### src/rtl/crossbar_arbiter.sv
// Round-robin arbiter sharing one crossbar config port among R requesters.
// Keeps the output-ownership table and issues one put per granted request.
module crossbar_arbiter #(
    parameter int W     = 3,
    parameter int N_IN  = 4,
    parameter int N_OUT = 4,
    parameter int R     = 4
) (
    input  logic               clock,
    input  logic               reset,
    input  logic [R-1:0]       req,
    input  logic [R*W-1:0]     req_from,
    input  logic [R*W-1:0]     req_to,
    output logic [R-1:0]       ack,
    output logic [R-1:0]       nak,
    output logic [W-1:0]       cb_from,
    output logic [W-1:0]       cb_to,
    output logic               cb_put,
    output logic [N_OUT-1:0]   owned,
    output logic               busy
);

    localparam int IW = $clog2(R);
    localparam logic signed [W:0] NIN_S  = (W+1)'(N_IN);
    localparam logic signed [W:0] NOUT_S = (W+1)'(N_OUT);

    typedef enum logic [1:0] {IDLE, ISSUE, DONE} state_t;

    state_t                state;
    logic [IW-1:0]         ptr;
    logic [IW-1:0]         id;
    logic [IW-1:0]         pick;
    logic                  found;
    logic signed [W-1:0]   lfrom;
    logic signed [W-1:0]   lto;
    logic signed [W:0]     fx;
    logic signed [W:0]     tx;
    logic                  fv;
    logic                  tv;
    logic [N_OUT-1:0]      tsel;
    logic [N_OUT-1:0]      own_vld;
    logic [IW-1:0]         own_id [N_OUT];
    logic                  hit_vld;
    logic                  hit_me;
    logic                  ok;
    logic                  put;
    logic                  set;
    logic                  clr;

    assign busy  = (state != IDLE);
    assign owned = own_vld;

    // Descending scan so the closest requester at or after ptr wins.
    always_comb begin
        pick  = '0;
        found = 1'b0;
        for (int i = R - 1; i >= 0; i--) begin
            if (req[(int'(ptr) + i) % R]) begin
                pick  = IW'((int'(ptr) + i) % R);
                found = 1'b1;
            end
        end
    end

    always_comb begin
        fx      = {lfrom[W-1], lfrom};
        tx      = {lto[W-1], lto};
        fv      = !lfrom[W-1] && (fx < NIN_S);
        tv      = !lto[W-1] && (tx < NOUT_S);
        tsel    = '0;
        hit_me  = 1'b0;
        for (int o = 0; o < N_OUT; o++) begin
            tsel[o] = tv && (lto == W'(o));
            if (tsel[o] && own_vld[o] && own_id[o] == id)
                hit_me = 1'b1;
        end
        hit_vld = |(own_vld & tsel);
    end

    // A foreign owner blocks both subscribe and unsubscribe.
    always_comb begin
        ok  = 1'b0;
        put = 1'b0;
        set = 1'b0;
        clr = 1'b0;
        if (tv) begin
            if (fv) begin
                if (!hit_vld || hit_me) begin
                    ok  = 1'b1;
                    put = 1'b1;
                    set = 1'b1;
                end
            end else if (hit_me) begin
                ok  = 1'b1;
                put = 1'b1;
                clr = 1'b1;
            end else if (!hit_vld) begin
                ok  = 1'b1;
            end
        end
    end

    always_ff @(posedge clock) begin
        if (reset) begin
            state   <= IDLE;
            ptr     <= '0;
            id      <= '0;
            lfrom   <= '0;
            lto     <= '0;
            ack     <= '0;
            nak     <= '0;
            cb_put  <= 1'b0;
            cb_from <= '0;
            cb_to   <= '0;
            own_vld <= '0;
            for (int o = 0; o < N_OUT; o++)
                own_id[o] <= '0;
        end else begin
            unique case (state)
                IDLE: begin
                    if (found) begin
                        id    <= pick;
                        lfrom <= req_from[int'(pick)*W +: W];
                        lto   <= req_to[int'(pick)*W +: W];
                        state <= ISSUE;
                    end
                end
                ISSUE: begin
                    for (int o = 0; o < N_OUT; o++) begin
                        if (tsel[o] && set) begin
                            own_vld[o] <= 1'b1;
                            own_id[o]  <= id;
                        end
                        if (tsel[o] && clr)
                            own_vld[o] <= 1'b0;
                    end
                    ack    <= ok ? (R'(1) << id) : '0;
                    nak    <= ok ? '0 : (R'(1) << id);
                    cb_put <= put;
                    if (put) begin
                        cb_from <= set ? lfrom : '1;
                        cb_to   <= lto;
                    end
                    ptr   <= (id == IW'(R - 1)) ? '0 : id + IW'(1);
                    state <= DONE;
                end
                DONE: begin
                    ack    <= '0;
                    nak    <= '0;
                    cb_put <= 1'b0;
                    state  <= IDLE;
                end
                default: state <= IDLE;
            endcase
        end
    end

endmodule

### config.mk
export PLATFORM = asap7
export DESIGN_NAME = crossbar_arbiter
export DESIGN_NICKNAME = d
export VERILOG_FILES = /design/src/rtl/crossbar_arbiter.sv
export SDC_FILE = /design/constraint.sdc
export NUM_CORES = 1
export LEC_CHECK = 0
export BUFFER_PORTS_ARGS = -buffer_cell BUFx4_ASAP7_75t_R
export CORE_UTILIZATION = 35
export CORNER = TC
export DETAILED_ROUTE_END_ITERATION = 7
export PLACE_DENSITY = 0.54
export SYNTH_ARGS = -nofsm -noshare
export SYNTH_HDL_FRONTEND = slang
export SYNTH_SLANG_ARGS = --single-unit
export TNS_END_PERCENT = 100
### constraint.sdc
# times in ps, capacitances in fF
create_clock -name clock -period 810 [get_ports clock]
set_input_delay 121.5 -clock clock [delete_from_list [all_inputs] [get_ports clock]]
set_output_delay 121.5 -clock clock [all_outputs]
set_load 2 [all_outputs]
### asap7_excerpts/config.mk
# From asap7/config.mk (excerpt)
# A value set with ?= is a default, which the design's own settings replace.
export DONT_USE_CELLS          = *x1p*_ASAP7* *xp*_ASAP7*
export DONT_USE_CELLS          += SDF* ICG*
export IO_PLACER_H             ?= M4
export IO_PLACER_V             ?= M5
export MIN_ROUTING_LAYER       ?= M2
export MIN_CLK_ROUTING_LAYER   ?= M4
export MAX_ROUTING_LAYER       ?= M7
### asap7_excerpts/tech.lef
# From asap7/lef/asap7_tech_1x_201209.lef (excerpt)
LAYER M1
  TYPE ROUTING ;
  DIRECTION VERTICAL ;
  PITCH 0.036 ;
  WIDTH 0.018 ;
END M1
LAYER M2
  TYPE ROUTING ;
  DIRECTION HORIZONTAL ;
  WIDTH 0.018 ;
  PITCH 0.045 0.036 ;
END M2
LAYER M3
  TYPE ROUTING ;
  DIRECTION VERTICAL ;
  PITCH 0.036 ;
  WIDTH 0.018 ;
END M3
LAYER M4
  TYPE ROUTING ;
  DIRECTION HORIZONTAL ;
  PITCH 0.048 ;
  WIDTH 0.024 ;
END M4
LAYER M5
  TYPE ROUTING ;
  DIRECTION VERTICAL ;
  PITCH 0.048 ;
  WIDTH 0.024 ;
END M5
LAYER M6
  TYPE ROUTING ;
  DIRECTION HORIZONTAL ;
  PITCH 0.064 ;
  WIDTH 0.032 ;
END M6
LAYER M7
  TYPE ROUTING ;
  DIRECTION VERTICAL ;
  PITCH 0.064 ;
  WIDTH 0.032 ;
  TYPE ROUTING ;
  DIRECTION VERTICAL ;
END M7
# From asap7/lef/asap7sc7p5t_28_R_1x_220121a.lef (excerpt)
SITE asap7sc7p5t
  CLASS CORE ;
  SIZE 0.054 BY 0.270 ;
END asap7sc7p5t
### asap7_excerpts/setRC.tcl
# From asap7/setRC.tcl (excerpt)
# Resistance in kohm and capacitance in fF, per um of wire. Final timing uses extracted values instead.
set_layer_rc -layer M2 -resistance 4.62311E-02 -capacitance 1.84542E-01
set_layer_rc -layer M3 -resistance 3.63251E-02 -capacitance 1.53955E-01
set_layer_rc -layer M4 -resistance 2.03083E-02 -capacitance 1.89434E-01
set_layer_rc -layer M5 -resistance 1.93005E-02 -capacitance 1.71593E-01
set_layer_rc -layer M6 -resistance 1.18619E-02 -capacitance 1.76146E-01
set_layer_rc -layer M7 -resistance 1.25311E-02 -capacitance 1.47030E-01
set_wire_rc -signal -resistance 3.23151E-02 -capacitance 1.73323E-01
set_wire_rc -clock -resistance 5.13971E-02 -capacitance 1.44549E-01
### asap7_excerpts/cells.lib
/* Excerpt of the cell library that the flow read, with its values unchanged. Cells: for some kinds
   of gate, the type with the most total area after synthesis of run 1. It also covers part of the
   worst setup path after synthesis of run 1. Some of that path's arcs have their delay table, in
   full. The other tables are samples, cut to their first index points. All files have the units and
   conditions of the first. Other cells, attributes and tables are omitted. */
/* asap7/lib/NLDM/asap7sc7p5t_AO_RVT_TT_nldm_211120.lib.gz */
library (asap7sc7p5t_AO_RVT_TT_nldm_211120) {
  delay_model : table_lookup;
  capacitive_load_unit (1,ff);
  leakage_power_unit : "1pW";
  time_unit : "1ps";
  voltage_unit : "1V";
  nom_temperature : 25;
  nom_voltage : 0.7;
  operating_conditions (PVT_0P7V_25C) {
    process : 1;
    temperature : 25;
    voltage : 0.7;
  }
  cell (AO21x1_ASAP7_75t_R) {
    area : 0.08748;
    leakage_power () {
      value : 121.333;
    }
    pin (Y) {
      direction : output;
      function : "(A1 * A2) + (B)";
      max_capacitance : 46.08;
    }
    pin (A1) {
      direction : input;
      capacitance : 0.556025;
    }
    pin (A2) {
      direction : input;
      capacitance : 0.57002;
    }
    pin (B) {
      direction : input;
      capacitance : 0.570737;
    }
  }
}
/* asap7/lib/NLDM/asap7sc7p5t_INVBUF_RVT_TT_nldm_220122.lib.gz */
library (asap7sc7p5t_INVBUF_RVT_TT_nldm_211120) {
  lu_table_template (delay_template_7x7_x1) {
    variable_1 : input_net_transition;
    variable_2 : total_output_net_capacitance;
  }
  cell (BUFx6f_ASAP7_75t_R) {
    area : 0.1458;
    pin (Y) {
      direction : output;
      function : "A";
      max_capacitance : 184.32;
      timing () {
        related_pin : "A";
        timing_sense : positive_unate;
        timing_type : combinational;
        cell_rise (delay_template_7x7_x1) {
          index_1 ("5, 10, 20, 40, 80, 160, 320");
          index_2 ("2.88, 5.76, 11.52, 23.04, 46.08, 92.16, 184.32");
          values ( \
            "14.6889, 17.1104, 21.3629, 29.3102, 44.8283, 75.684, 137.297", \
            "16.4199, 18.8364, 23.095, 31.0416, 46.5694, 77.4367, 139.047", \
            "19.7255, 22.1322, 26.3731, 34.3126, 49.7557, 80.5637, 142.182", \
            "24.7103, 27.1907, 31.4782, 39.4574, 54.9336, 85.8037, 147.427", \
            "31.5073, 34.1041, 38.4662, 46.4557, 61.9693, 92.7839, 154.335", \
            "40.4254, 43.3018, 47.886, 55.9021, 71.342, 102.21, 164.215", \
            "51.7087, 55.0676, 60.1395, 68.4044, 83.7605, 114.497, 176.085" \
          );
        }
      }
    }
    pin (A) {
      direction : input;
      capacitance : 1.20287;
    }
  }
  cell (INVx1_ASAP7_75t_R) {
    area : 0.04374;
    pin (Y) {
      direction : output;
      function : "!A";
      max_capacitance : 46.08;
      timing () {
        related_pin : "A";
        timing_sense : negative_unate;
        timing_type : combinational;
        cell_rise (delay_template_7x7_x1) {
          index_1 ("5, 10, 20, 40, 80, 160, 320");
          index_2 ("0.72, 1.44, 2.88, 5.76, 11.52, 23.04, 46.08");
          values ( \
            "6.90715, 9.84125, 15.5755, 26.9756, 49.6911, 95.0852, 185.841", \
            "8.69936, 11.6159, 17.3129, 28.738, 51.4415, 96.774, 187.526", \
            "11.5932, 15.2686, 21.1646, 32.4575, 55.0418, 100.506, 191.151", \
            "15.6899, 20.6986, 28.2361, 39.9619, 62.513, 107.798, 198.791", \
            "21.0838, 28.1233, 38.7407, 54.3196, 77.9532, 123.03, 213.516", \
            "28.5652, 38.3047, 53.061, 74.7708, 106.1, 154.007, 243.749", \
            "38.8422, 52.0426, 72.259, 102.852, 146.785, 210.057, 305.864" \
          );
        }
      }
    }
    pin (A) {
      direction : input;
      capacitance : 0.619928;
    }
  }
}
/* asap7/lib/NLDM/asap7sc7p5t_SEQ_RVT_TT_nldm_220123.lib */
library (asap7sc7p5t_SEQ_RVT_TT_nldm_220123) {
  power_lut_template (passive_power_template_7x1) {
    variable_1 : input_transition_time;
  }
  cell (DFFHQNx1_ASAP7_75t_R) {
    area : 0.2916;
    leakage_power () {
      value : 229.737;
    }
    pin (QN) {
      direction : output;
      function : "IQN";
      max_capacitance : 46.08;
    }
    pin (CLK) {
      direction : input;
      capacitance : 0.474736;
      internal_power () {
        when : "(!D * !QN)";
        fall_power (passive_power_template_7x1) {
          index_1 ("5, 10, 20");
          values ( \
            "0.573837, 0.570405, 0.564506" \
          );
        }
      }
    }
    pin (D) {
      direction : input;
      capacitance : 0.558822;
    }
    ff (IQN,IQNN) {
      clocked_on : "CLK";
      next_state : "!D";
    }
  }
}
/* asap7/lib/NLDM/asap7sc7p5t_SIMPLE_RVT_TT_nldm_211120.lib.gz */
library (asap7sc7p5t_SIMPLE_RVT_TT_nldm_211120) {
  power_lut_template (power_template_7x7_x1) {
    variable_1 : input_transition_time;
    variable_2 : total_output_net_capacitance;
  }
  cell (AND3x1_ASAP7_75t_R) {
    area : 0.08748;
    leakage_power () {
      value : 100.76;
    }
    pin (Y) {
      direction : output;
      function : "(A * B * C)";
      max_capacitance : 46.08;
      internal_power () {
        related_pin : "C";
        rise_power (power_template_7x7_x1) {
          index_1 ("5, 10, 20");
          index_2 ("0.72, 1.44");
          values ( \
            "0.0961498, 0.100344", \
            "0.092988, 0.09699", \
            "0.0883267, 0.0919577" \
          );
        }
      }
    }
    pin (A) {
      direction : input;
      capacitance : 0.589755;
    }
    pin (B) {
      direction : input;
      capacitance : 0.553015;
    }
    pin (C) {
      direction : input;
      capacitance : 0.55229;
    }
  }
}
# Use of the excerpt's cells after synthesis of run 1
# synth_cell_usage
lib_cell	n	total_area_um2
DFFHQNx1	39	11.372
AND3x1	27	2.362
AO21x1	25	2.187
INVx1	34	1.487
BUFx6f	3	0.437
types not in the excerpt (31)	136	15.207
all cells	264	33.053

# Slew, load and delay along the worst setup path after synthesis of run 1
# No wires, ideal clock.
# synth_path_start
kind	in2reg
input_arrival_ps	121.5
# synth_arcs
lib_cell	pins	edges	input_transition_ps	load_cap_fF	arc_delay_ps	out_arrival_ps
BUFx2	A to Y	fall to fall	0.0	6.03	25.5	147.0
INVx1	A to Y	fall to rise	24.5	4.53	29.3	176.3
AND3x1	B to Y	rise to rise	43.7	0.50	29.6	206.0
OA31x2	B1 to Y	rise to rise	11.8	2.31	32.1	238.1
BUFx6f	A to Y	rise to rise	17.3	7.27	22.3	260.4
AND3x1	C to Y	rise to rise	15.0	0.57	24.4	284.8
AO21x2	B to Y	rise to rise	12.2	0.56	16.1	300.9
# synth_capture
arrival_ps	300.9
required_time_ps	792.8
path_slack_ps	491.9

==> results.md, run 1 <==
- The number of pins exceeding their max-slew limit in the final report came to 0.
- In this run the critical register-to-register path is captured at owned[1]$_SDFFE_PP0P_.
- The die is 11.7 um tall.
- In this run the power density over the cells is 3810 mW/mm^2.
- Counting the buffers created by CTS gives 5.
- Dividing the detail-routed via count by the number of cells gives between 6 and 7.
- The number of failing hold endpoints at the final stage is 0.
- Traced cell by cell, the critical path runs through BUFx4 > INVx1 > AND3x1 > OA31x2 > AND3x1 > AO21x2.
- The count of standard-cell rows is 35.
- TritonCTS built the clock tree.
- Compared with the post-synthesis result, the final layout area differs by 19.5%.
- Of the available clock period, the critical path in the final layout requires 43.0%.
- The number of design-rule violations left by the first detailed-router iteration is 36.
- The critical path contains buffers and inverters numbering 2 combined.
- The count of buffers inserted at the top-level ports is 49.
- After filler insertion, the fill cell instance count of the layout stands at about 500.
- The cell depth of the worst hold path is 1.
- The clock period could shrink to 348 ps.
- In this run the power spent charging and discharging nets is a little over 50 uW.
- IR analysis of the VDD net gives a maximum drop of 0.848 mV.
- The register-to-register setup slack is 471 ps.
- The number of global-route vias before repair is 2260.
- The die boundary width is 11.7 um.
- The maximum clock path buffer count is 2.
- The element type at the critical path start is a primary input.
- The count of cells in the finished layout, fillers not included, comes to 376.
- The delay of the slowest cell on the worst path is 74 ps.
- The number of nets in the synthesized netlist is 294.
- After detailed routing, the number of remaining DRC violations is 0.
- Setup repair after global routing left no endpoint under its margin.
- The part of the power in registers is around 47%.
- The share of the Yosys chip area taken by registers is 34.4%.
- The top achievable clock speed is 2.87 GHz.
- In this run the cell area measured after placement is between 30 and 40 sq um.
- The start of the worst register-to-register path is id[1]$_SDFFE_PP0P_.
- The final-stage net count is 335.
- In the layout the commonest cells are BUFx4_ASAP7_75t_R, DFFHQNx1_ASAP7_75t_R, INVx1_ASAP7_75t_R.
- The clock reaches the later pin of the worst-skew pair after 55 ps.
- The count of different cell masters after synthesis is 36.
- The largest fanout on the critical path is 25.
- STA puts the critical path data arrival time at 390 ps.
- In the final layout, the share of cells above drive strength 1 is 36.3%.
- The H-tree generated during clock tree synthesis spans 2 levels.
- The number of antenna diodes is 0.
- The part of the total power dissipated in the clock network is 22.0%.
- The routed layout has around 2300 vias.
- The most frequent cell on the critical path is AND3x1_ASAP7_75t_R.
- For this block, the routed nets add up to 659 um of wire.
- At the worst endpoint, the required time is 852 ps.
- The number of failing setup endpoints in the final timing report is 0.
- The weighted congestion at the end of routability-driven global placement is 0.518.
- Summed over all nets, the half-perimeter wirelength after detailed placement is 506 um.
- The dominant combinational cell family by area after synthesis is simple AND/OR/NAND/NOR gates.
- After detailed routing, the average wire length per cell comes to 1.75 um.
- The fraction of power spent switching nets is 33.5%.
- The adder-cell area share of the yosys netlist is 0%.
- The starting utilization of the core area is 36.2%.
- After clock tree synthesis, the repair step resized 0 gates.
- The clock root buffer is BUFx2_ASAP7_75t_R.
- The number of hold buffers added after CTS was 0.
- For this run the aggregate overflow at the end of global routing stands at 0.
- For the final database, setup skew stands at 5.44 ps.
- The critical path endpoint is own_id[2][1]$_SDFFCE_PN0P_.
- The post-synthesis average cell area is 0.125 sq um.
- Counting buffers and inverters, the worst setup path is 6 cells deep.
- For this run, the number of Yosys warnings is 1.
- The leakage power is 0.0353 uW.
- 50 I/O pins were placed.
- The library cell used most frequently in the layout, excluding fill and tap cells, is BUFx4_ASAP7_75t_R.
- Summing the areas of all and, or, nand and nor instances in the mapped netlist gives a little over a quarter of the synthesized area.
- The family with the most delay on the worst path is buffers and inverters.
- The number of cells on the worst reg-to-reg path is 6.
- The synthesized-area fraction occupied by xor and xnor cells is 4.98%.
- The kind of end point of the critical path is a register.
- After synthesis, the largest area contributor takes up 34.4% of total cell area.
- The design draws 151 uW.
- The die covers 137 sq um.
- Measured against its own limit, the worst slew margin works out to 62.7%.
- The slew at the pin closest to its max-slew limit is 119 ps.
- The post-CTS repair timing setup buffer count is 0.
- Sorting the synthesized cells by area gives the leading types as DFFHQNx1_ASAP7_75t_R, AND3x1_ASAP7_75t_R, AO21x1_ASAP7_75t_R.
- On the critical path, the stage with the largest delay is an instance of INVx1_ASAP7_75t_R.
- The count of nets left with antenna violations after detail routing is 0.
- The maximum number of pins on one net before global-route repair is 26.
- The internal power of the cells totals 100 uW.
- For this design, the sink count on the clock tree is 39.
- The first-pass iteration count of the detailed router is 2.
- The core area is 91.3 sq um.
- The flow ran to the end, and the final reports show no timing, DRC or antenna violations.
- Clock-pin slew was measured on the worst setup and hold paths at approximately 38 ps.
- The final setup TNS is 0 ps.
- Synthesis produced a netlist whose cell count is 264.
- The largest total area in the synthesized netlist belongs to DFFHQNx1_ASAP7_75t_R.
- The setup path with the least slack is of type in -> reg.
- The first global-routing pass estimated 1080 um of wire.
- The type of the most critical hold path is reg -> reg.
- The area of all placed cells without fillers is 39.5 sq um.
- The tool flagged a number of max-cap violations equal to 0.
- The synthesized netlist devotes 25.8% of its cell area to compound gates.
- After synthesis the cells add up to 33.1 sq um.
- Tracing the worst setup path back leads to its startpoint at reset.
- The number of placed instances, taps included is roughly 370.
- After synthesis the netlist holds a flip-flop and latch count of 39.
- Global routing used 6.10% of the available tracks across all layers.
- The combinational share of power is 30.9%.
[registers in the layout, summed over array words and instances, names as in the netlist]
name	cells
own_id	8
ack	4
nak	4
owned	4
cb_from	3
cb_to	3
lfrom	3
lto	3
id	2
ptr	2
state	2
cb_put	1
[per-layer routing]
| layer | vias to the layer above | wire length (um) | global-route usage [%] |
|---|---|---|---|
| M7 | - | 0 | 0 |
| M6 | 0 | 0 | 0 |
| M5 | 0 | 17 | 1.86 |
| M4 | 15 | 62 | 2.82 |
| M3 | 110 | 304 | 11.5 |
| M2 | 1235 | 274 | 13.6 |
| M1 | 989 | - | - |
[cell usage after synthesis]
cell	number
NAND2x1_ASAP7_75t_R	18
NOR3x1_ASAP7_75t_R	1
OA21x2_ASAP7_75t_R	3
AO211x2_ASAP7_75t_R	1
NAND2x2_ASAP7_75t_R	1
NOR2x1_ASAP7_75t_R	14
OA221x2_ASAP7_75t_R	1
AOI21x1_ASAP7_75t_R	6
XNOR2x2_ASAP7_75t_R	6
AO221x1_ASAP7_75t_R	3
AO32x1_ASAP7_75t_R	2
DFFHQNx1_ASAP7_75t_R	39
AO33x2_ASAP7_75t_R	2
OR3x1_ASAP7_75t_R	4
AOI22x1_ASAP7_75t_R	1
AO21x2_ASAP7_75t_R	6
AND4x1_ASAP7_75t_R	3
AND5x1_ASAP7_75t_R	2
OR4x1_ASAP7_75t_R	2
OA31x2_ASAP7_75t_R	1
BUFx2_ASAP7_75t_R	11
NAND3x1_ASAP7_75t_R	1
INVx1_ASAP7_75t_R	34
AOI211x1_ASAP7_75t_R	6
OA211x2_ASAP7_75t_R	7
AND3x1_ASAP7_75t_R	27
AO22x2_ASAP7_75t_R	2
AND2x2_ASAP7_75t_R	20
AO21x1_ASAP7_75t_R	25
OR5x1_ASAP7_75t_R	2
BUFx3_ASAP7_75t_R	1
OAI21x1_ASAP7_75t_R	2
AO222x2_ASAP7_75t_R	3
XOR2x2_ASAP7_75t_R	1
XNOR2x1_ASAP7_75t_R	3
BUFx6f_ASAP7_75t_R	3
[worst min-delay path by stage]
| stage | end | startpoint | slack [ps] |
|---|---|---|---|
| 3_3_place_gp | cb_to[1]$_SDFFE_PP0P_ | cb_to[1]$_SDFFE_PP0P_ | 59 |
| 5_1_grt | cb_from[0]$_SDFFE_PP0P_ | cb_from[0]$_SDFFE_PP0P_ | 59 |
| 4_1_cts | cb_to[1]$_SDFFE_PP0P_ | cb_to[1]$_SDFFE_PP0P_ | 58 |
| 3_5_place_dp | cb_from[0]$_SDFFE_PP0P_ | cb_from[0]$_SDFFE_PP0P_ | 59 |
| 6_report | cb_from[0]$_SDFFE_PP0P_ | cb_from[0]$_SDFFE_PP0P_ | 58 |
| 2_1_floorplan | cb_to[0]$_SDFFE_PP0P_ | cb_to[0]$_SDFFE_PP0P_ | 56 |
[cells by family after synthesis]
| group | Yosys count |
|---|---|
| compound gates | 71 |
| flops | 39 |
| simple gates | 95 |
| buf+inv | 49 |
| xor+xnor | 10 |
[metrics by stage]
stage               hold WS [ps]  setup WS [ps]  util (%)
floorplan                   56.5            492         -
global placement            59.0            410      42.4
detailed placement          58.5            409      42.4
CTS                         58.1            472      43.3
global route                59.1            458      43.3
finish                      57.8            462      43.3
[cell type report]
type	instances	area, sq um	share of cell area (%)
multi-input cells	176	18.9	47.7
flip-flops and latches	39	11.4	28.8
clock inverters	2	0.175	0.443
inverters	34	1.49	3.76
well taps	70	2.04	5.17
repair buffers	49	5.00	12.7
clock buffers	6	0.569	1.44
[power groups by stage]
stage	Sequential [uW]	Combinational (uW)	Clock [uW]
after floorplan	69.4	41.7	0
after global routing	71.5	49.2	35.5
after CTS	71.0	47.0	34.0
after detailed placement	73.7	46.9	0
after global placement	73.7	46.8	0
final	71.0	46.5	33.2
(Power assumes the default switching activity.)
==> run 2: changes to the inputs <==
--- a/config.mk
+++ b/config.mk
@@ -9,7 +9,7 @@
 export CORE_UTILIZATION = 35
 export CORNER = TC
 export DETAILED_ROUTE_END_ITERATION = 7
-export PLACE_DENSITY = 0.54
+export PLACE_DENSITY = 0.56
 export SYNTH_ARGS = -nofsm -noshare
 export SYNTH_HDL_FRONTEND = slang
 export SYNTH_SLANG_ARGS = --single-unit
==> constraint.sdc (replaced) <==
# times in ps, capacitances in fF
create_clock -name clock -period 310 [get_ports clock]
set_input_delay 46.5 -clock clock [delete_from_list [all_inputs] [get_ports clock]]
set_output_delay 46.5 -clock clock [all_outputs]
set_load 2 [all_outputs]
==> run 2 against run 1 <==
Net effect:
- global-route usage barely moved
- total power rose to 2.8 times the previous value
- largest cell class unchanged
- sequential power increased to 2.5 times the previous value
- critical path depth did not move
- via count rose by 1.4%
- die area is the same
- final cell count increased by 2.9%
==> results.md, run 2 (synthesized netlist as in run 1, its figures left out) <==
- The count of clock tree sinks is 39 (unchanged).
- The die boundary width came to 11.7 um (unchanged).
- The number of failing setup endpoints in the final timing report is 0 (unchanged).
- The starting utilization of the core area is 36.2% (unchanged).
- The DRC violation count after routing is 0 (unchanged).
- The die outline height came to 11.7 um (unchanged).
- The routed length on M4 is 54 um (was 62 um).
- The post-detailed-route wirelength per cell was 1.70 um (was 1.75 um).
- The worst clock skew on the final layout is 5.77 ps (was 5.44 ps).
- The clock period could shrink to approximately 300 ps.
- The number of H-tree branching levels is 2 (unchanged).
- The core area came to 91.3 sq um (unchanged).
- The max-capacitance violation count is 0 (unchanged).
- The critical path required time was 353 ps (was 852 ps).
- The first-pass iteration count of the detailed router came to 3 (was 2).
- The number of CTS-inserted buffers is 5 (unchanged).
- The largest fanout on the critical path is 12 (was 25).
- The weighted congestion at the end of routability-driven global placement is 0.537 (was 0.518).
- The floorplan die area is 137 sq um (unchanged).
- The number of cells on the worst reg-to-reg path is 6 (unchanged).
- The post-place instance area came to 39.7 sq um (was 38.8 sq um).
- The first-pass GRT wire length is 1070 um (was 1080 um).
- The final core area utilization is 44.5% (was 43.3%).
- The kind of end point of the critical path was a register (unchanged).
- The hold-fix buffer count after cts was 0 (unchanged).
- The worst-skew pair later-pin latency came to 56 ps (was 55 ps).
- The CTS tree is built (unchanged).
- The post-CTS clock slew at the launch and capture registers of the worst setup and hold paths is 42 ps (was 38 ps).
- The layout overhead on the synthesized area is 23.1% (was 19.5%).
- Of the available clock period, the critical path in the final layout requires 96.4%.
- Top library cells by usage in the layout, fill and taps aside: BUFx4_ASAP7_75t_R, DFFHQNx1_ASAP7_75t_R, INVx1_ASAP7_75t_R (unchanged).
- The number of global-route vias before repair is 2236 (was 2260).
- The M2 wire length is 293 um (was 274 um).
- The total routing resource utilization after global routing is 6.10% (about the same).
- The detailed-route vias per instance is 6.15 (was 6.25).
- The launch point of the worst hold path is reset (was cb_from[0]$_SDFFE_PP0P_).
- The power after layout came to 418 uW (was 151 uW).
- The start of the worst register-to-register path is id[1]$_SDFFE_PP0P_ (unchanged).
- The number of non-filler instances in the completed layout is 387 (was 376).
- The number of failing hold endpoints at the final stage is 0 (unchanged).
- The uppermost signal routing layer after detailed routing is M5 (unchanged).
- The maximum vdd ir drop came to 2.71 mV (was 0.848 mV).
- The number of design-rule violations left by the first detailed-router iteration is 49 (was 36).
- The worst endpoint data arrival time came to 342 ps (was 390 ps).
- The final setup TNS is 0 ps (unchanged).
- The post-DP HPWL came to 518 um (was 506 um).
- The number of flip-flops in the largest register is 8 (unchanged).
- Unrepaired setup endpoints after global routing: no (unchanged).
- Result of the run: finished clean (unchanged).
- The end point of the worst hold path is nak[2]$_SDFFE_PP0P_ (was cb_from[0]$_SDFFE_PP0P_).
- The area of all placed cells without fillers is 40.7 sq um (was 39.5 sq um).
- The number of placed instances, taps included is 379 (was 368).
- The class of the most critical setup path is reg -> reg (was in -> reg).
- The M3 wirelength from detailed routing is 292 um (was 304 um).
- The type of the most critical hold path is in -> reg (was reg -> reg).
- The maximum clock path buffer count came to 2 (unchanged).
- The cell depth of the worst hold path is 2 (was 1).
- The commonest non-fill, non-tap cell in the layout was BUFx4_ASAP7_75t_R (unchanged).
- The share of post-route cells with drive strength above 1 came to 38.8% (was 36.3%).
- The count of nets left with antenna violations after detail routing is 0 (unchanged).
- The detailed-route wire length came to 659 um (unchanged).
- The endpoint of the lowest-slack register-to-register path is own_id[1][0]$_SDFFCE_PN0P_ (was owned[1]$_SDFFE_PP0P_).
- The final-stage net count is 346 (was 335).
- The number of pins exceeding their max-slew limit in the final report is 0 (unchanged).
- The count of buffers inserted at the top-level ports is 49 (unchanged).
- The maximum number of pins on one net before global-route repair is 18 (was 26).
- The via count was 2381 (was 2349).
- The top achievable clock speed is 3.35 GHz.
- The headroom to the max-slew limit is 73.2% (was 62.7%).
- The count of standard-cell rows is 35 (unchanged).
- The slew at the pin closest to its max-slew limit was 85.9 ps (was 119 ps).
- The power per standard cell area is 10300 mW/mm^2 (was 3810 mW/mm^2).
- The clock root buffer was BUFx2_ASAP7_75t_R (unchanged).
- The total global routing overflow is 0 (unchanged).
- The element type at the critical path start is a register (was primary input).
- The register with the most flip-flops is own_id (unchanged).
- The number of antenna diodes is 0 (unchanged).
- The register-to-register setup slack is 11 ps (was 471 ps).
- The leakage power is 0.0372 uW (was 0.0353 uW).
- The I/O pin total is 50 (unchanged).
[run 2: cell count changes in the layout (fill, tap and decap cells not counted), sizes merged]
cell,change
BUF,+11
[run 2: per-layer routing]
metal  vias to the layer above  global-route usage, %
M1                        1013                      -
M2                        1255                   14.4
M3                          97                   11.0
M4                          16                   2.82
M5                           0                   1.73
M6                           0                      0
M7                           -                      0
[run 2: cell type report]
class,count,area (sq um)
multi-input combinational,176,18.9
inverter,34,1.49
timing repair buffer,60,5.96
sequential,39,11.4
fill,460,50.7
clock buffer,6,0.802
clock inverter,2,0.146
tap,70,2.04
[run 2: repair_timing]
| item | in CTS | in global routing |
|---|---|---|
| setup buffers | 0 | 0 |
| setup endpoints to repair | 0 | 8 |
| gates resized for setup | 0 | 1 |
[run 2: per-stage QoR]
| step | setup slack [ps] | hold WS, ps |
|---|---|---|
| floorplan | 22.3 | 56.5 |
| global placement | 13.9 | 58.7 |
| detailed placement | 11.1 | 58.6 |
| CTS | 6.73 | 9.09 |
| global route | 2.68 | 6.59 |
| finish | 11.1 | 8.77 |
[run 2: worst max-delay path by stage]
stage | start | end | slack (ps) | cells after the start
floorplan | id[1]$_SDFFE_PP0P_ | own_id[2][1]$_SDFFCE_PN0P_ | 22 | 8
global placement | id[0]$_SDFFE_PP0P_ | own_id[3][0]$_SDFFCE_PN0P_ | 14 | 6
detailed placement | id[0]$_SDFFE_PP0P_ | own_id[0][0]$_SDFFCE_PN0P_ | 11 | 6
CTS | id[0]$_SDFFE_PP0P_ | own_id[1][0]$_SDFFCE_PN0P_ | 7 | 6
global route | id[1]$_SDFFE_PP0P_ | own_id[0][1]$_SDFFCE_PN0P_ | 3 | 6
finish | id[1]$_SDFFE_PP0P_ | own_id[1][0]$_SDFFCE_PN0P_ | 11 | 6
[run 2: worst max-delay path, stage by stage, from the launching register on]
cell                  delay [ps]
DFFHQNx1_ASAP7_75t_R          78
XNOR2x2_ASAP7_75t_R           38
AND5x1_ASAP7_75t_R            40
AO22x2_ASAP7_75t_R            31
OA31x2_ASAP7_75t_R            52
AND3x1_ASAP7_75t_R            30
AO21x2_ASAP7_75t_R            17
[run 2: where the power goes]
part           total (uW)  switching [uW]  internal, uW
Clock                 104            53.2          51.1
Sequential            178            10.3           167
Combinational         136            69.3          66.8
Total                 418             133           285
==> run 3: changes to the inputs <==
--- a/config.mk
+++ b/config.mk
@@ -6,10 +6,12 @@
 export NUM_CORES = 1
 export LEC_CHECK = 0
 export BUFFER_PORTS_ARGS = -buffer_cell BUFx4_ASAP7_75t_R
+export CORE_MARGIN = 0.5
 export CORE_UTILIZATION = 35
 export CORNER = TC
 export DETAILED_ROUTE_END_ITERATION = 7
-export PLACE_DENSITY = 0.56
+export PLACE_DENSITY = 0.54
+export SKIP_CTS_REPAIR_TIMING = 1
 export SYNTH_ARGS = -nofsm -noshare
 export SYNTH_HDL_FRONTEND = slang
 export SYNTH_SLANG_ARGS = --single-unit
==> constraint.sdc (replaced) <==
# times in ps, capacitances in fF
create_clock -name clock -period 328 [get_ports clock]
set_input_delay 49.2 -clock clock [delete_from_list [all_inputs] [get_ports clock]]
set_output_delay 49.2 -clock clock [all_outputs]
set_load 2 [all_outputs]
==> run 3 against run 2 <==
Net effect:
- global-route usage increased by 1.2 points
- critical path depth stayed put
- clock power about the same
- first-iteration DRC count did not move
- maximum frequency fell by 5.6%
- critical endpoint is now own_id[3][0]$_SDFFCE_PN0P_
- combinational power down 7%
- largest cell class unchanged
==> results.md, run 3 (synthesized netlist as in run 1, its figures left out) <==
- Result of the run: finished clean (unchanged).
- The worst clock skew on the final layout is 5.86 ps (was 5.77 ps).
- The detailed-route wire length is 638 um (was 659 um).
- The total routing resource utilization after global routing is 7.30% (was 6.10%).
- The total of fill cells in the finished design came to 480 (was 460).
- The class of the most critical setup path is reg -> reg (unchanged).
- The final setup TNS was 0 ps (unchanged).
- The share of the cycle needed by the critical path after routing is 96.5% (was 96.4%).
- The number of design-rule violations left by the first detailed-router iteration was 49 (unchanged).
- The max-capacitance violation count was 0 (unchanged).
- The weighted congestion at the end of routability-driven global placement came to 0.515 (was 0.537).
- The first-pass iteration count of the detailed router is 4 (was 3).
- The CTS tree is built (unchanged).
- The number of global-route vias before repair is 2255 (was 2236).
- The commonest non-fill, non-tap cell in the layout is BUFx4_ASAP7_75t_R (unchanged).
- The worst-skew pair later-pin latency is 55 ps (was 56 ps).
- The number of failing setup endpoints in the final timing report was 0 (unchanged).
- The post-DP HPWL is 498 um (was 518 um).
- The slew at the pin closest to its max-slew limit came to 85.1 ps (was 85.9 ps).
- The M2 wire length is 287 um (was 293 um).
- The maximum clock path buffer count is 2 (unchanged).
- The critical path required time is 370 ps (was 353 ps).
- The top achievable clock speed was 3.16 GHz (was 3.35 GHz).
- The worst endpoint data arrival time is 358 ps (was 342 ps).
- The clock root buffer is BUFx2_ASAP7_75t_R (unchanged).
- Unrepaired setup endpoints after global routing: no (unchanged).
- The power per standard cell area is 9860 mW/mm^2 (was 10300 mW/mm^2).
- The core area is 91.3 sq um (unchanged).
- The final-stage net count was 345 (was 346).
- The kind of end point of the critical path is a register (unchanged).
- The DRC violation count after routing is 0 (unchanged).
- The die outline height is 10.7 um (was 11.7 um).
- The post-layout minimum cycle time was 317 ps (was 299 ps).
- The count of buffers inserted at the top-level ports is 49 (unchanged).
- The first-pass GRT wire length was 1050 um (was 1070 um).
- Top library cells by usage in the layout, fill and taps aside: BUFx4_ASAP7_75t_R, DFFHQNx1_ASAP7_75t_R, INVx1_ASAP7_75t_R (unchanged).
- The number of non-filler instances in the completed layout is 386 (was 387).
- The number of H-tree branching levels is 2 (unchanged).
- The number of flip-flops in the largest register is 8 (unchanged).
- The number of pins exceeding their max-slew limit in the final report is 0 (unchanged).
- The maximum vdd ir drop is 3.19 mV (was 2.71 mV).
- The total global routing overflow is 0 (unchanged).
- The largest fanout on the critical path is 12 (unchanged).
- The routed length on M4 is 41 um (was 54 um).
- The count of clock tree sinks is 39 (unchanged).
- The die boundary width was 10.7 um (was 11.7 um).
- The number of failing hold endpoints at the final stage is 0 (unchanged).
- The floorplan die area came to 115 sq um (was 137 sq um).
- The element type at the critical path start is a register (unchanged).
- The via count is 2395 (was 2381).
- The I/O pin total is 50 (unchanged).
- The area of all placed cells without fillers is 40.7 sq um (about the same).
- The register with the most flip-flops is own_id (unchanged).
- The detailed-route vias per instance is 6.20 (was 6.15).
- The count of nets left with antenna violations after detail routing was 0 (unchanged).
- The headroom to the max-slew limit is 73.4% (was 73.2%).
- The M3 wirelength from detailed routing was 294 um (was 292 um).
- The layout overhead on the synthesized area is 23.1% (about the same).
- The number of placed instances, taps included is 378 (was 379).
- The starting utilization of the core area is 36.2% (unchanged).
- The number of antenna diodes is 0 (unchanged).
- The type of the most critical hold path is in -> reg (unchanged).
- The share of post-route cells with drive strength above 1 is 38.3% (was 38.8%).
- The post-detailed-route wirelength per cell is 1.65 um (was 1.70 um).
- The post-place instance area came to 39.6 sq um (was 39.7 sq um).
- The power after layout is 401 uW (was 418 uW).
- The count of standard-cell rows is 35 (unchanged).
- The post-CTS clock slew at the launch and capture registers of the worst setup and hold paths came to 39 ps (was 42 ps).
- The leakage power was 0.0371 uW (was 0.0372 uW).
- The maximum number of pins on one net before global-route repair came to 18 (unchanged).
- The number of CTS-inserted buffers is 5 (unchanged).
-- run 3: critical path, cell delays in order (launching register included) --
cell and delay (ps):
DFFHQNx1_ASAP7_75t_R 92, XNOR2x2_ASAP7_75t_R 39, AND5x1_ASAP7_75t_R 41, AO22x2_ASAP7_75t_R 32, OA31x2_ASAP7_75t_R 52, AND3x1_ASAP7_75t_R 30, AO21x1_ASAP7_75t_R 16
-- run 3: power breakdown --
group,leakage [uW],switching [uW],internal [uW]
Sequential,0.00865,11.4,158
Combinational,0.0272,63.8,62.5
Clock,0.00133,48.4,56.7
Total,0.0371,124,277
-- run 3: layout make-up --
type | instances | area [sq um] | area share (%)
sequential | 39 | 11.4 | 28.0
tap | 70 | 2.04 | 5.02
inverter | 34 | 1.49 | 3.66
timing repair buffer | 59 | 5.88 | 14.4
multi-input combinational | 176 | 18.9 | 46.4
clock buffer | 8 | 1.04 | 2.54
-- run 3: final timing paths --
| check | slack (ps) | startpoint | end | cells past startpoint |
|---|---|---|---|---|
| worst max register to register | 11 | id[1]$_SDFFE_PP0P_ | own_id[3][0]$_SDFFCE_PN0P_ | 6 |
| worst max-delay path | 11 | id[1]$_SDFFE_PP0P_ | own_id[3][0]$_SDFFCE_PN0P_ | 6 |
| worst min-delay path | 14 | reset | nak[2]$_SDFFE_PP0P_ | 2 |
| worst min register to register | 58 | cb_to[2]$_SDFFE_PP0P_ | cb_to[2]$_SDFFE_PP0P_ | 2 |
-- run 3: through the flow --
step	worst slack (ps)	util [%]	hold WS, ps
floorplan	40.3	-	56.5
global placement	20.4	43.4	58.8
detailed placement	16.2	43.4	59.0
CTS	12.4	44.5	12.7
global route	0.720	44.5	12.5
finish	11.5	44.5	14.4
-- run 3: layer usage --
layer	vias to the layer above	part of all wire (%)	track usage, %
M7	-	0	0
M6	0	0	0
M5	0	2.4	2.10
M4	19	6.4	2.38
M3	102	46	13.7
M2	1261	45	17.5
M1	1013	-	-
